File: src/rtl/aes_job_scheduler.sv
// Round-robin job front end for the AES-128 core: one job in flight,
// key-loaded tracking, illegal-op rejection and a hung-core timeout.
module aes_job_scheduler #(
    parameter int NUM_REQ        = 4,
    parameter int ID_W           = 2,
    parameter int TIMEOUT_CYCLES = 64
) (
    input  logic                   clk,
    input  logic                   rst_n,
    input  logic [NUM_REQ-1:0]     req_valid_i,
    input  logic [2*NUM_REQ-1:0]   req_op_i,
    input  logic [128*NUM_REQ-1:0] req_data_i,
    output logic [NUM_REQ-1:0]     req_ready_o,
    output logic                   rsp_valid_o,
    input  logic                   rsp_ready_i,
    output logic [ID_W-1:0]        rsp_id_o,
    output logic [127:0]           rsp_data_o,
    output logic                   rsp_err_o,
    output logic                   key_valid_o,
    output logic                   aes_set_key_o,
    output logic                   aes_encrypt_o,
    output logic                   aes_decrypt_o,
    output logic [127:0]           aes_data_o,
    input  logic                   aes_set_key_enable_i,
    input  logic                   aes_gen_key_done_i,
    input  logic                   aes_encrypt_done_i,
    input  logic                   aes_decrypt_done_i,
    input  logic [127:0]           aes_ciphertext_i,
    input  logic [127:0]           aes_plaintext_i
);

    localparam logic [1:0] OP_KEY = 2'b00;
    localparam logic [1:0] OP_ENC = 2'b01;
    localparam logic [1:0] OP_DEC = 2'b10;
    localparam logic [1:0] OP_ILL = 2'b11;
    localparam int CNT_W = $clog2(TIMEOUT_CYCLES + 1);
    localparam logic [ID_W:0] NREQ = (ID_W+1)'(NUM_REQ);

    typedef enum logic [1:0] {
        IDLE,
        ISSUE,
        WAIT,
        RESP
    } state_t;

    state_t          state;
    logic [ID_W-1:0] rr_ptr;
    logic [ID_W-1:0] job_id;
    logic [1:0]      job_op;
    logic [127:0]    job_data;
    logic [127:0]    res_data;
    logic            res_err;
    logic            key_valid;
    logic [CNT_W-1:0] tmo_cnt;
    logic [CNT_W-1:0] tmo_next;

    logic            gnt_any;
    logic [ID_W-1:0] gnt_idx;
    logic [ID_W:0]   cand;
    logic [ID_W:0]   rr_inc;
    logic [ID_W-1:0] rr_next;
    logic [1:0]      gnt_op;
    logic [127:0]    gnt_data;
    logic            gnt_reject;
    logic            issue_fire;
    logic            done_match;
    logic [127:0]    done_data;

    // First valid requester at or above the pointer, wrapping past NUM_REQ-1.
    always_comb begin
        gnt_any = 1'b0;
        gnt_idx = '0;
        cand    = '0;
        for (int i = 0; i < NUM_REQ; i++) begin
            cand = {1'b0, rr_ptr} + (ID_W+1)'(i);
            if (cand >= NREQ) begin
                cand = cand - NREQ;
            end
            if (!gnt_any && req_valid_i[cand[ID_W-1:0]]) begin
                gnt_any = 1'b1;
                gnt_idx = cand[ID_W-1:0];
            end
        end
    end

    always_comb begin
        gnt_op   = '0;
        gnt_data = '0;
        for (int i = 0; i < NUM_REQ; i++) begin
            if (gnt_idx == ID_W'(i)) begin
                gnt_op   = req_op_i[2*i +: 2];
                gnt_data = req_data_i[128*i +: 128];
            end
        end
    end

    always_comb begin
        rr_inc  = {1'b0, gnt_idx} + 1'b1;
        rr_next = (rr_inc >= NREQ) ? '0 : rr_inc[ID_W-1:0];
    end

    always_comb begin
        req_ready_o = '0;
        if (rst_n && state == IDLE && gnt_any) begin
            for (int i = 0; i < NUM_REQ; i++) begin
                if (gnt_idx == ID_W'(i)) begin
                    req_ready_o[i] = 1'b1;
                end
            end
        end
    end

    assign gnt_reject = (gnt_op == OP_ILL) ||
                        (gnt_op != OP_KEY && !key_valid);

    // Command pulses are decoded straight from the ISSUE state so they can
    // never appear elsewhere and can never overlap.
    assign aes_set_key_o = (state == ISSUE) && (job_op == OP_KEY) &&
                           aes_set_key_enable_i;
    assign aes_encrypt_o = (state == ISSUE) && (job_op == OP_ENC);
    assign aes_decrypt_o = (state == ISSUE) && (job_op == OP_DEC);
    assign issue_fire    = aes_set_key_o | aes_encrypt_o | aes_decrypt_o;

    always_comb begin
        done_match = 1'b0;
        done_data  = '0;
        unique case (job_op)
            OP_KEY: done_match = aes_gen_key_done_i;
            OP_ENC: begin
                done_match = aes_encrypt_done_i;
                done_data  = aes_ciphertext_i;
            end
            OP_DEC: begin
                done_match = aes_decrypt_done_i;
                done_data  = aes_plaintext_i;
            end
            default: done_match = 1'b0;
        endcase
    end

    assign tmo_next = tmo_cnt + 1'b1;

    always_ff @(posedge clk or negedge rst_n) begin
        if (!rst_n) begin
            state     <= IDLE;
            rr_ptr    <= '0;
            job_id    <= '0;
            job_op    <= '0;
            job_data  <= '0;
            res_data  <= '0;
            res_err   <= 1'b0;
            key_valid <= 1'b0;
            tmo_cnt   <= '0;
        end else begin
            unique case (state)
                IDLE: begin
                    if (gnt_any) begin
                        job_id   <= gnt_idx;
                        job_op   <= gnt_op;
                        job_data <= gnt_data;
                        rr_ptr   <= rr_next;
                        res_data <= '0;
                        res_err  <= gnt_reject;
                        state    <= gnt_reject ? RESP : ISSUE;
                    end
                end
                ISSUE: begin
                    tmo_cnt <= '0;
                    if (issue_fire) begin
                        state <= WAIT;
                        if (job_op == OP_KEY) begin
                            key_valid <= 1'b0;
                        end
                    end
                end
                WAIT: begin
                    if (done_match) begin
                        res_data <= done_data;
                        res_err  <= 1'b0;
                        state    <= RESP;
                        if (job_op == OP_KEY) begin
                            key_valid <= 1'b1;
                        end
                    end else if (tmo_next == CNT_W'(TIMEOUT_CYCLES - 1)) begin
                        res_data <= '0;
                        res_err  <= 1'b1;
                        state    <= RESP;
                        if (job_op == OP_KEY) begin
                            key_valid <= 1'b0;
                        end
                    end else begin
                        tmo_cnt <= tmo_next;
                    end
                end
                RESP: begin
                    if (rsp_ready_i) begin
                        state <= IDLE;
                    end
                end
                default: state <= IDLE;
            endcase
        end
    end

    assign rsp_valid_o = (state == RESP);
    assign rsp_id_o    = job_id;
    assign rsp_data_o  = res_data;
    assign rsp_err_o   = res_err;
    assign key_valid_o = key_valid;
    assign aes_data_o  = job_data;

endmodule

File: config.mk
export PLATFORM = ihp-sg13g2
export DESIGN_NAME = aes_job_scheduler
export DESIGN_NICKNAME = d
export VERILOG_FILES = /design/src/rtl/aes_job_scheduler.sv
export SDC_FILE = /design/constraint.sdc
export NUM_CORES = 1
export LEC_CHECK = 0
export BUFFER_PORTS_ARGS = -buffer_cell sg13g2_buf_2
export CAP_MARGIN = 15
export CORE_AREA = 30 30 329 332
export DETAILED_ROUTE_END_ITERATION = 6
export DIE_AREA = 0 0 359 362
export PLACE_DENSITY_LB_ADDON = 0.15
export SLEW_MARGIN = 40
export SYNTH_ARGS = -nofsm -noshare
export SYNTH_HDL_FRONTEND = slang
export SYNTH_SLANG_ARGS = --single-unit
File: constraint.sdc
create_clock -name clk -period 1.9 [get_ports clk]
set_input_delay 0.095 -clock clk [delete_from_list [all_inputs] [get_ports clk]]
set_output_delay 0.095 -clock clk [all_outputs]
set_load 0.1 [all_outputs]
==> results.txt, run 1 <==
- Final period utilization: 90.1%
* Insertion delay to the later sink of the worst-skew pair: 0.27 ns
- CTS buffer count: 44
* Prevailing post-synth register cell: sg13g2_dfrbpq_1
- For this configuration, the core starts out at a cell density of 29.6%.
- CP Data Arrival Time: 1.62 ns
- Synthesis produced a netlist whose cell count is 1133.
* Port bufs: 1054
- First-pass DRT Iterations: 5
- Buffers inserted during post-CTS setup optimization: 0
- CTS saw 273 sinks.
- The first global-routing pass estimated 165 mm of wire.
- Die area: 130000 um^2
- Utilization after layout: 44.2%
* Final net count: 3160
- At the placement stage, the worst setup path has a slack of 0.198 ns.
- Wire segments on Metal3 add up to 73.9 mm in the final route.
* Critical path type: reg -> out
- The via count of the first global-routing pass was 16600.
* Clk Tree Root Cell: sg13g2_buf_16
- Sequential area share after synthesis: 50.6%
- Number of max-fanout violations in the final report: 0
- Max-slew headroom at the worst pin: 84.6%
* N_diodes: 0
* FF+latch count, synth: 273
* Worst setup slack after layout: 0.188 ns
* Routed via count divided by cell count: 6.21
* Tapcells inserted: 0
* Number of H-tree levels: 3
- Worst min path class: in -> reg
- At the pin with the least slew margin, the transition time is 0.386 ns.
* Run status: complete, no violations
* Compound-gate portion of the synthesized area: 10.9%
- Finished Cell Area: 39400 um^2
* Final routed wirelength across all metal layers: 130 mm
- For this run, design rule violations remaining after detail routing come to 0.
- The wire-length estimate of the detail-placed layout is 116 mm.
- Area of the core: 89200 um^2
* Minimum clock period after layout: 1.71 ns
- Synth area leader: sg13g2_dfrbpq_1
- TritonCTS built the clock tree.
- The number of antenna violations at the first check in global routing was 1.
* Placer congestion estimate: 0.739
* Global-route total usage across every layer: 12.3%
- VDD sags by at most 17.2 mV.
- The first routing iteration left 822 violations.
- The total overflow left after global routing is 0.
* Metal2 Routed Length: 52.6 mm
- Summed over all cells, the static leakage comes to 3.41 uW.
- Number of hold-slack violations in the final timing report: 0
* Mapped cell area: 26400 um^2
* Top cells by area in the synthesized netlist: sg13g2_dfrbpq_1 51%, sg13g2_mux4_1 19%, sg13g2_mux2_1 9.5%, sg13g2_a22oi_1 5.3%, sg13g2_o21ai_1 4.9%
- Final antenna-violating net count: 0
* Cell Rows: 79
- Max-slew violations: 0
- Fraction of layout cells with a size suffix above 1: 48.4%
* Worst-path maximum fanout: 8
* Multiplexer share of the synthesized area: 28.3%
- Dividing the detail-routed wire length by the instance count gives 54.5 um.
* Top-level port count: 1055
* Unrepaired setup endpoints after global routing: no
- Summing all placed instances gives a cell area of 36900 um^2.
- Power spread over the standard cell area amounts to 907 nW/um^2.
* CTS max path bufs: 3
* Net count after synthesis: 1920
* Resized cells post-CTS: 0
- Die Height: 362 um
- Area share of xor/xnor cells in the synthesized design: 0.0549%
- Portion of synthesized cell area occupied by the leading cell type: 50.6%
- Setup-failing EPs final: 0
- Fin Setup TNS: 0 ns
- Max-capacitance violation count: 0
- Clock-pin transition on the worst setup and hold timing paths: 0.03 ns
- Counting instances in the post-synthesis netlist gives the leading cell types as 273 x sg13g2_dfrbpq_1, 142 x sg13g2_o21ai_1, 141 x sg13g2_nand2_1.
- Die width: 359 um
- Vias: 14800
- The worst setup path is launched from a flop.
* Dominant combinational cell family by area after synthesis: multiplexers
- Pin count of the biggest net entering global routing: 9
- Synth warn: 1
* Kind of capture point of the worst setup path: output pin
- Wire length on Metal4: 2.86 mm
- Relative to the synthesized area, the layout overhead comes to 49.0%.
- Maximum clock rate: 0.584 GHz
- WP data required: 1.80 ns
- Synthesis instantiated 30 different standard cells from the library.
- After Yosys synthesis, and, or, nand and nor cells account for 5.28% of the synthesized area.
- Most instantiated library cell after synthesis: sg13g2_dfrbpq_1
- Setup skew after layout: 0.00526 ns
- In this run the mean area of a mapped cell was 23.3 um^2.
==> through the flow <==
stage / total power (uW) / cells / hold slack, ns
4_1_cts: 35700 / 2378 / 0.000167
6_report: 35700 / 2378 / 0.0536
3_3_place_gp: 30000 / 2314 / 0.272
5_1_grt: 36900 / 2378 / 0.00684
2_1_floorplan: 25000 / 1133 / 0.192
3_5_place_dp: 30000 / 2314 / 0.276
==> state kept, by name, indices dropped and copies added, names as in the netlist <==
register / flops
rsp_data_o: 128
tmo_cnt: 7
key_valid_o: 1
state: 2
job_op: 2
rr_ptr: 2
aes_data_o: 128
rsp_id_o: 2
rsp_err_o: 1
==> power breakdown <==
group | switching, uW | total (uW) | internal, uW
Clock | 1830 | 5660 | 3830
Combinational | 12500 | 18300 | 5800
Sequential | 822 | 11700 | 10900
==> area by class of cell <==
| type | count | area [um^2] |
|---|---|---|
| fillers | 5349 | 49800 |
| flip-flops and latches | 273 | 13400 |
| repair buffers | 1305 | 11900 |
| multi-input cells | 741 | 11800 |
| clock buffers | 50 | 2270 |
| inverters | 8 | 47.2 |
| clock inverters | 1 | 5.44 |
==> cell usage in the layout (no fill, tap or decap), types with 2 or more instances in the layout <==
master / Yosys / routed
sg13g2_a21o_1: 4 / 4
sg13g2_a21oi_1: 12 / 12
sg13g2_mux2_1: 139 / 139
sg13g2_buf_4: 15 / 6
sg13g2_a22oi_1: 128 / 128
sg13g2_nor2_1: 11 / 11
sg13g2_nor3_1: 4 / 4
sg13g2_mux4_1: 130 / 130
sg13g2_nand3_1: 6 / 6
sg13g2_dlygate4sd3_1: 0 / 13
sg13g2_nand2_1: 141 / 141
sg13g2_a221oi_1: 2 / 2
sg13g2_buf_2: 28 / 1078
sg13g2_buf_8: 14 / 10
sg13g2_buf_16: 1 / 54
sg13g2_inv_1: 6 / 7
sg13g2_or2_1: 2 / 2
sg13g2_nor2b_1: 8 / 8
sg13g2_buf_1: 53 / 194
sg13g2_dfrbpq_1: 273 / 273
sg13g2_o21ai_1: 142 / 142
sg13g2_inv_2: 2 / 2
sg13g2_nor4_1: 4 / 4
==> layer usage <==
metal / GRT usage, % / vias up / share of wire (%)
Metal5: 0 / - / 0.16
Metal4: 0.543 / 24 / 2.2
Metal3: 25.2 / 312 / 57
Metal2: 23.2 / 7232 / 41
Metal1: - / 7196 / -
==> worst max-delay path: stages, from the launching register on <==
cell and delay (ns):
sg13g2_dfrbpq_1 0.23, sg13g2_mux2_1 0.19, sg13g2_a221oi_1 0.22, sg13g2_buf_1 0.16
sg13g2_buf_8 0.11, sg13g2_nand3_1 0.10, sg13g2_nor2_1 0.18, sg13g2_buf_16 0.14
==> worst paths after layout <==
path	from	to	slack (ns)	depth (start not counted)
max in group asynchronous	rst_n	aes_data_o[2]$_DFFE_PN0P_	1.01	5
min in group asynchronous	rst_n	aes_data_o[16]$_DFFE_PN0P_	0.26	2
min reg2reg	rsp_data_o[14]$_DFFE_PN0P_	rsp_data_o[14]$_DFFE_PN0P_	0.28	2
max	rr_ptr[1]$_DFFE_PN0P_	req_ready_o[3]	0.19	7
max reg2reg	job_op[1]$_DFFE_PN0P_	rsp_data_o[85]$_DFFE_PN0P_	0.21	9
min	aes_plaintext_i[87]	rsp_data_o[87]$_DFFE_PN0P_	0.05	3
==> logic make-up after synthesis <==
logic type	count (synthesis)
buffers and inverters	119
multiplexers	269
AO/OA/AOI/OAI	289
flip-flops	273
AND/OR/NAND/NOR	182
XOR/XNOR	1
==> timing repair <==
item,in CTS,in global routing
endpoints found under the hold margin,12,0
hold buffers,13,0
endpoints found under the setup margin,0,0
Power figures use the tool's default switching activity.
==> inputs of run 2 (changes only) <==
--- a/config.mk
+++ b/config.mk
@@ -7,2 +7,3 @@
 export LEC_CHECK = 0
+export ABC_AREA = 0
 export BUFFER_PORTS_ARGS = -buffer_cell sg13g2_buf_2
==> constraint.sdc (replaced) <==
create_clock -name clk -period 1.9 [get_ports clk]
set_input_delay 0.19 -clock clk [delete_from_list [all_inputs] [get_ports clk]]
set_output_delay 0.19 -clock clk [all_outputs]
set_load 0.1 [all_outputs]
==> run 2 against run 1 <==
  * Critical path depth unchanged
  * Cell count down 0.63%
  * First-iteration DRC count down 3.9%
  * Non-clock buffer count down 16
  * Largest power group unchanged
==> results.txt, run 2 (synthesis gave the netlist of run 1 again) <==
- The flow ran to the end, and the final reports show no timing, DRC or antenna violations.
* Commonest non-fill, non-tap cells in the layout: 1088 x sg13g2_buf_2, 273 x sg13g2_dfrbpq_1, 176 x sg13g2_buf_1
- Vias: 14900 (+0.96%)
* Max-slew headroom at the worst pin: 84.4% (-0.24 points)
- Worst-Margin Slew: 0.392 ns (+0.00608 ns)
* Metal2 Resource Use GR: 23.4% (+0.26 points)
- STA classifies the critical path endpoint as an output pin.
* Starting density of the core: 29.6% (unchanged)
* Maximum clock rate: 0.573 GHz (-1.9%)
- Clock-pin transition on the worst setup and hold timing paths: 0.03 ns (about the same)
- Metal3 track demand over resource in global routing: 25.1% (-0.078 points)
* Peak per-stage delay on the critical path: 0.28 ns (+0.05 ns)
* Die width: 359 um (unchanged)
- The H-tree depth reported by CTS came to 3 (unchanged).
- The total routing resource utilization after global routing came to 12.4% (+0.082 points).
* Vias in the first global route: 16400 (-1.1%)
- The library cell used most frequently in the layout, excluding fill and tap cells, is sg13g2_buf_2.
- Die area: 130000 um^2 (unchanged)
* Setup skew after layout: 0.00616 ns (+0.000893 ns)
* CTS buffer count: 44 (unchanged)
* Top-level port count: 1055 (unchanged)
* Leak Pwr: 3.43 uW (+0.36%)
- The via density per instance is 6.31 (+1.6%).
* Synthesis-to-finish area growth: 48.3%
- Max-capacitance violation count: 0 (unchanged)
- Insertion delay to the later sink of the worst-skew pair: 0.28 ns (about the same)
- Worst min path class: in -> reg
* Worst Setup Start Kind: flop
* Tapcells inserted: 0 (unchanged)
- The top fanout value on the critical path was 8 (unchanged).
* Placer congestion estimate: 0.743 (+0.66%)
- The power per cell area was 912 nW/um^2 (+0.55%).
- Cell-by-cell listing of the critical path: nand2_1, nand3_1, a21oi_1, buf_1, buf_1, nor2_2, buf_16
- Broken down by cell family, the worst path's largest delay share belongs to buffers and inverters.
- First-pass DRT Iterations: 5 (unchanged)
* Final net count: 3144 (-0.51%)
- CTS tree: done
- The number of buffer cells added on primary ports is 1054 (unchanged).
- The cell count along the critical path is 7 (unchanged).
- The final hold violation count came to 0 (unchanged).
- In this run the clock root is driven by a sg13g2_buf_16.
* Number of antenna violations at the first check in global routing: 1 (unchanged)
- CTS max path bufs: 3 (unchanged)
* Worst Reg2Reg Path Length in Cells: 8 (-1)
- The global-route wire length before repair is 166 mm (+0.48%).
- The number of nets with antenna violations after detailed routing is 0 (unchanged).
- Final routed wirelength across all metal layers: 131 mm (+0.76%)
- The number of standard-cell rows in the floorplan was 79 (unchanged).
- The worst register-to-register path begins at rr_ptr[1]$_DFFE_PN0P_.
- Origin of the worst min-delay path: aes_plaintext_i[76]
- The number of setup violations in the final report was 0 (unchanged).
* Unrepaired setup endpoints after global routing: no
- The setup slack of the most critical reg-to-reg path is 0.20 ns (about the same).
- The clock period minus final worst setup slack was 1.75 ns (+0.0328 ns).
* Die Height: 362 um (unchanged)
- The buffers plus inverters on the worst setup path was 3 (unchanged).
- Area of the core: 89200 um^2 (unchanged)
- Starting DRT DRC Count: 790 (-3.9%)
- Final Hold Slack: 0.132 ns (+0.0789 ns)
- Number of filler instances in the final layout: 5344 (-0.093%)
* Finished Layout Cells: 2363 (-0.63%)
- The arrival time at the worst endpoint was 1.56 ns (-0.06 ns).
- Routed WL per cell: 55.2 um (+1.4%)
- The total placed cells including tap cells came to 2310 (-0.17%).
- The post-route clock period utilization was 91.8% (+1.7 points).
* Crit-path slowest cell: sg13g2_buf_1
- The proportion of layout cells with a drive suffix above 1 came to 49.4% (+1.0 points).
- The number of buffers inserted by hold repair at cts is 0 (-13).
- Utilization after layout: 44.0% (-0.20 points)
- R2R Path End: aes_data_o[99]$_DFFE_PN0P_
- The summed negative setup slack over all endpoints came to 0 ns (unchanged).
* WP data required: 1.71 ns (-0.09 ns)
- The fraction of Metal4 tracks used by global routing came to 0.521% (-0.022 points).
- The number of instances on the worst hold path was 3 (unchanged).
- The max-fanout violation count was 0 (unchanged).
- By startpoint and endpoint, the worst setup path is classified as reg -> out.
* Clock sinks: 273 (unchanged)
* Worst supply voltage drop on vdd: 34.5 mV (+100%)
- The worst hold path terminates at rsp_data_o[76]$_DFFE_PN0P_.
* GR Overflow Total: 0 (unchanged)
- Detail Placement HPWL: 117 mm (+0.63%)
- Max-slew violations: 0 (unchanged)
* DRC Markers: 0 (unchanged)
- Crit-path most repeated cell: sg13g2_buf_1
- Metal3 is the most crowded layer.
- Pin count of the biggest net entering global routing: 9 (unchanged)
-- run 2: worst max path at each step --
stage	slack (ns)	from	end
floorplan	0.1	rr_ptr[1]$_DFFE_PN0P_	req_ready_o[1]
global placement	0.13	req_valid_i[1]	aes_data_o[42]$_DFFE_PN0P_
detailed placement	0.13	req_valid_i[1]	aes_data_o[43]$_DFFE_PN0P_
CTS	0.03	rr_ptr[1]$_DFFE_PN0P_	req_ready_o[0]
global route	0.01	rr_ptr[1]$_DFFE_PN0P_	req_ready_o[1]
finish	0.15	rr_ptr[1]$_DFFE_PN0P_	req_ready_o[1]
-- run 2: final cells by class --
| cell class | instances | area [um^2] | share of cell area (%) |
|---|---|---|---|
| multi-input combinational | 741 | 11800 | 30.0 |
| sequential | 273 | 13400 | 34.1 |
| clock inverter | 1 | 5.44 | 0.0139 |
| timing repair buffer | 1289 | 11700 | 29.9 |
| antenna | 1 | 5.44 | 0.0139 |
| inverter | 8 | 47.2 | 0.120 |
| clock buffer | 50 | 2270 | 5.79 |
-- run 2: per-layer routing --
metal   vias up  wire [um]
Metal1     7166          -
Metal2     7339      53000
Metal3      369      73800
Metal4       32       3220
Metal5        -        472
-- run 2: timing repair --
item,4_1_cts,5_1_grt
endpoints found under the setup margin,0,4
resized for setup,0,3
setup buffers,0,1
-- run 2: per-stage QoR --
step | setup WS (ns) | total power [uW] | cell area [um^2]
finish | 0.155 | 35700 | 39200
detailed placement | 0.128 | 30000 | 36900
global placement | 0.133 | 30000 | 36900
global route | 0.0148 | 36900 | 39200
CTS | 0.0268 | 35700 | 39200
floorplan | 0.0970 | 25000 | 26400
-- run 2: where the power goes --
part | switching, uW | internal [uW] | total (uW)
sequential | 813 | 10900 | 11700
clock | 1870 | 3830 | 5700
combinational | 12500 | 5810 | 18300
total | 15200 | 20600 | 35700
-- run 2: worst min-delay path, stage by stage --
cell            delay (ns)
sg13g2_buf_2          0.06
sg13g2_a22oi_1        0.06
sg13g2_o21ai_1        0.06
==> inputs of run 3 (changes only) <==
- ABC_CLOCK_PERIOD_IN_PS: not set -> 1900
- BUFFER_PORTS_ARGS: -buffer_cell sg13g2_buf_2 -> -buffer_cell sg13g2_buf_1
- CORE_AREA: 30 30 329 332 -> 25 25 333 336
- DIE_AREA: 0 0 359 362 -> 0 0 358 361
==> run 3 against run 2 <==
  * Fmax down 4.1%
  * Clock power hardly changed
  * Register-to-register slack worse by 0.12 ns
  * Sequential power about the same
  * Cell count increased by 1.1%
  * Critical path depth rose by 3
  * Clock skew shrank 0.0024 ns
  * Non-clock buffer count grew 23
  * Clock-buffer cell count did not move
  * Wire length down 8.6%
  * Largest power group unchanged
==> results.txt, run 3 (synthesis gave the netlist of run 1 again) <==
* Run status: complete, no violations
- Final antenna-violating net count: 0 (unchanged)
- Number of max-fanout violations in the final report: 0 (unchanged)
* Tapcells inserted: 0 (unchanged)
- The routed wire length came to 119 mm (-8.6%).
* Worst path top cell family by delay: buffers and inverters
- The number of antenna violations at the first check in global routing came to 3 (+2).
- The maximum ir drop on the vdd rail came to 32.7 mV (-5.2%).
- On the critical path, the stage with the largest delay is an instance of sg13g2_mux4_1.
- The measured slew at the worst slew-check pin came to 0.537 ns (+0.145 ns).
* Clock sinks: 273 (unchanged)
- The overall via count from detail_route was 14600 (-1.9%).
- Insertion delay to the later sink of the worst-skew pair: 0.27 ns (about the same)
- Number of hold-slack violations in the final timing report: 0 (unchanged)
- WP data required: 2.06 ns (+0.35 ns)
* Clk Tree Root Cell: sg13g2_buf_16
- The proportion of layout cells with a drive suffix above 1 came to 5.53% (-44 points).
- The pin count of the biggest net entering global routing is 9 (unchanged).
- The boundary pin count came to 1055 (unchanged).
- Metal2 Routed Length: 50.4 mm (-4.9%)
- The post-route clock period utilization is 95.8% (+3.9 points).
- The total routing resource utilization after global routing came to 11.5% (-0.89 points).
- Wire length on Metal4: 2.27 mm (-29%)
- Cell area after placement: 35200 um^2 (-4.7%)
- The total number of nets in the final design came to 3167 (+0.73%).
- Finished Cell Area: 37500 um^2 (-4.2%)
* Areal power density over the cells: 933 nW/um^2 (+2.3%)
- Routed via count divided by cell count: 6.12 (-2.9%)
* CTS buffer count: 44 (unchanged)
- The number of max-cap violations came to 0 (unchanged).
- Worst Setup Start Kind: flop
- Max-slew headroom at the worst pin: 78.6% (-5.8 points)
- Placer congestion estimate: 0.751 (+1.0%)
* Crit-path most repeated cell: sg13g2_buf_1
- Setup skew after layout: 0.00376 ns (-0.00239 ns)
* Cell Rows: 81 (+2.5%)
- Starting DRT DRC Count: 689 (-13%)
- The wire length per cell after detailed routing is 49.9 um (-9.6%).
* GR Overflow Total: 0 (unchanged)
* Vias in the first global route: 16400 (+0.42%)
- Minimum clock period after layout: 1.82 ns (+0.0748 ns)
- The highest attainable clock frequency was 0.549 GHz (-4.1%).
* Unrepaired setup endpoints after global routing: yes
- Buffers plus inverters on the worst setup path: 6 (+3)
- The vertical die dimension is 361 um (-0.28%).
- Max-slew violations: 0 (unchanged)
* Kind of capture point of the worst setup path: flop
- The global-route wire length before repair was 157 mm (-5.6%).
* Most frequent standard cell in the layout excluding fill and tap cells: sg13g2_buf_1
* Area of the core: 94100 um^2 (+5.5%)
- The largest buffer count on any clock path was 3 (unchanged).
- Setup-failing EPs final: 0 (unchanged)
- Die area: 129000 um^2 (-0.55%)
- The critical path in this run is classified as reg -> reg.
- The number of DRC violations after detailed routing is 0 (unchanged).
* Port bufs: 1054 (unchanged)
* Leak Pwr: 3.77 uW (+10%)
- Commonest non-fill, non-tap cells in the layout: 1236 x sg13g2_buf_1, 273 x sg13g2_dfrbpq_1, 142 x sg13g2_o21ai_1
- Cell-by-cell listing of the critical path: mux2_1, a221oi_1, buf_1, buf_1, buf_1, buf_1, buf_2, buf_1, mux4_1, mux2_1
- Number of H-tree levels: 3 (unchanged)
- The first-pass iteration count of the detailed router is 4 (-1).
* Synthesis-to-finish area growth: 42.0%
* CP Data Arrival Time: 1.98 ns (+0.42 ns)
- The initial core utilization was 28.1% (-1.5 points).
- Routed length on Metal3: 66.5 mm (-9.9%)
* Clock-pin transition on the worst setup and hold timing paths: 0.02 ns (about the same)
- Die width: 358 um (-0.28%)
* Fin Setup TNS: 0 ns (unchanged)
* Worst-path maximum fanout: 8 (unchanged)
- In this run the worst hold path is classified as in -> reg.
* Peak per-stage delay on the critical path: 0.30 ns (+0.02 ns)
- TritonCTS built the clock tree.
* Detail Placement HPWL: 107 mm (-8.8%)
## run 3: routing by layer
| metal | track usage (%) | share of wire, % | vias to the layer above |
|---|---|---|---|
| Metal5 | 0 | 0.059 | - |
| Metal4 | 0.326 | 1.9 | 6 |
| Metal1 | - | - | 7233 |
| Metal2 | 22.9 | 42 | 7111 |
| Metal3 | 22.6 | 56 | 274 |
## run 3: stage by stage
step,utilization (%),setup slack (ns),hold WS (ns),cells,power (uW)
4_1_cts,39.8,0.0389,0.0594,2384,35100
6_report,39.9,0.0802,0.124,2388,35000
3_5_place_dp,37.4,0.130,0.274,2329,29400
2_1_floorplan,-,0.0970,0.284,1133,25000
3_3_place_gp,37.4,0.153,0.271,2329,29300
5_1_grt,39.9,-0.0223,0.0750,2388,36300
## run 3: where the power goes
group	internal, uW	switching, uW	total [uW]
combinational	5360	12200	17600
clock	3830	1870	5700
sequential	10900	789	11700
total	20100	14900	35000
## run 3: layout make-up
| class | count | area [um^2] |
|---|---|---|
| timing repair buffer | 1312 | 10000 |
| fill | 5787 | 56500 |
| inverter | 8 | 47.2 |
| clock buffer | 50 | 2270 |
| clock inverter | 1 | 5.44 |
| sequential | 273 | 13400 |
| antenna | 3 | 16.3 |
| multi-input combinational | 741 | 11800 |
## run 3: path summary, 6_finish.rpt
check	from	to	slack (ns)	cells after the start
worst min-delay path	aes_plaintext_i[92]	rsp_data_o[92]$_DFFE_PN0P_	0.12	3
min in group asynchronous	rst_n	aes_data_o[20]$_DFFE_PN0P_	0.44	2
worst max register to register	rr_ptr[1]$_DFFE_PN0P_	aes_data_o[11]$_DFFE_PN0P_	0.08	10
max in group asynchronous	rst_n	aes_data_o[60]$_DFFE_PN0P_	0.84	4
worst min register to register	rsp_data_o[123]$_DFFE_PN0P_	rsp_data_o[123]$_DFFE_PN0P_	0.28	2
worst max-delay path	rr_ptr[1]$_DFFE_PN0P_	aes_data_o[11]$_DFFE_PN0P_	0.08	10
## run 3: worst register-to-register path: cells and delay by family (launching register included)
| kind | cells | stage delay [ns] |
|---|---|---|
| buffers and inverters | 6 | 0.65 |
| flip-flops | 1 | 0.23 |
| AO/OA/AOI/OAI | 1 | 0.22 |
| multiplexers | 3 | 0.61 |
## run 3: repair_timing
item / CTS / global route
hold endpoints to repair: 0 / 0
resized for setup: 3 / 4
setup endpoints to repair: 2 / 22
pin swaps: 1 / 1
setup buffers: 4 / 1
hold buffers: 0 / 0
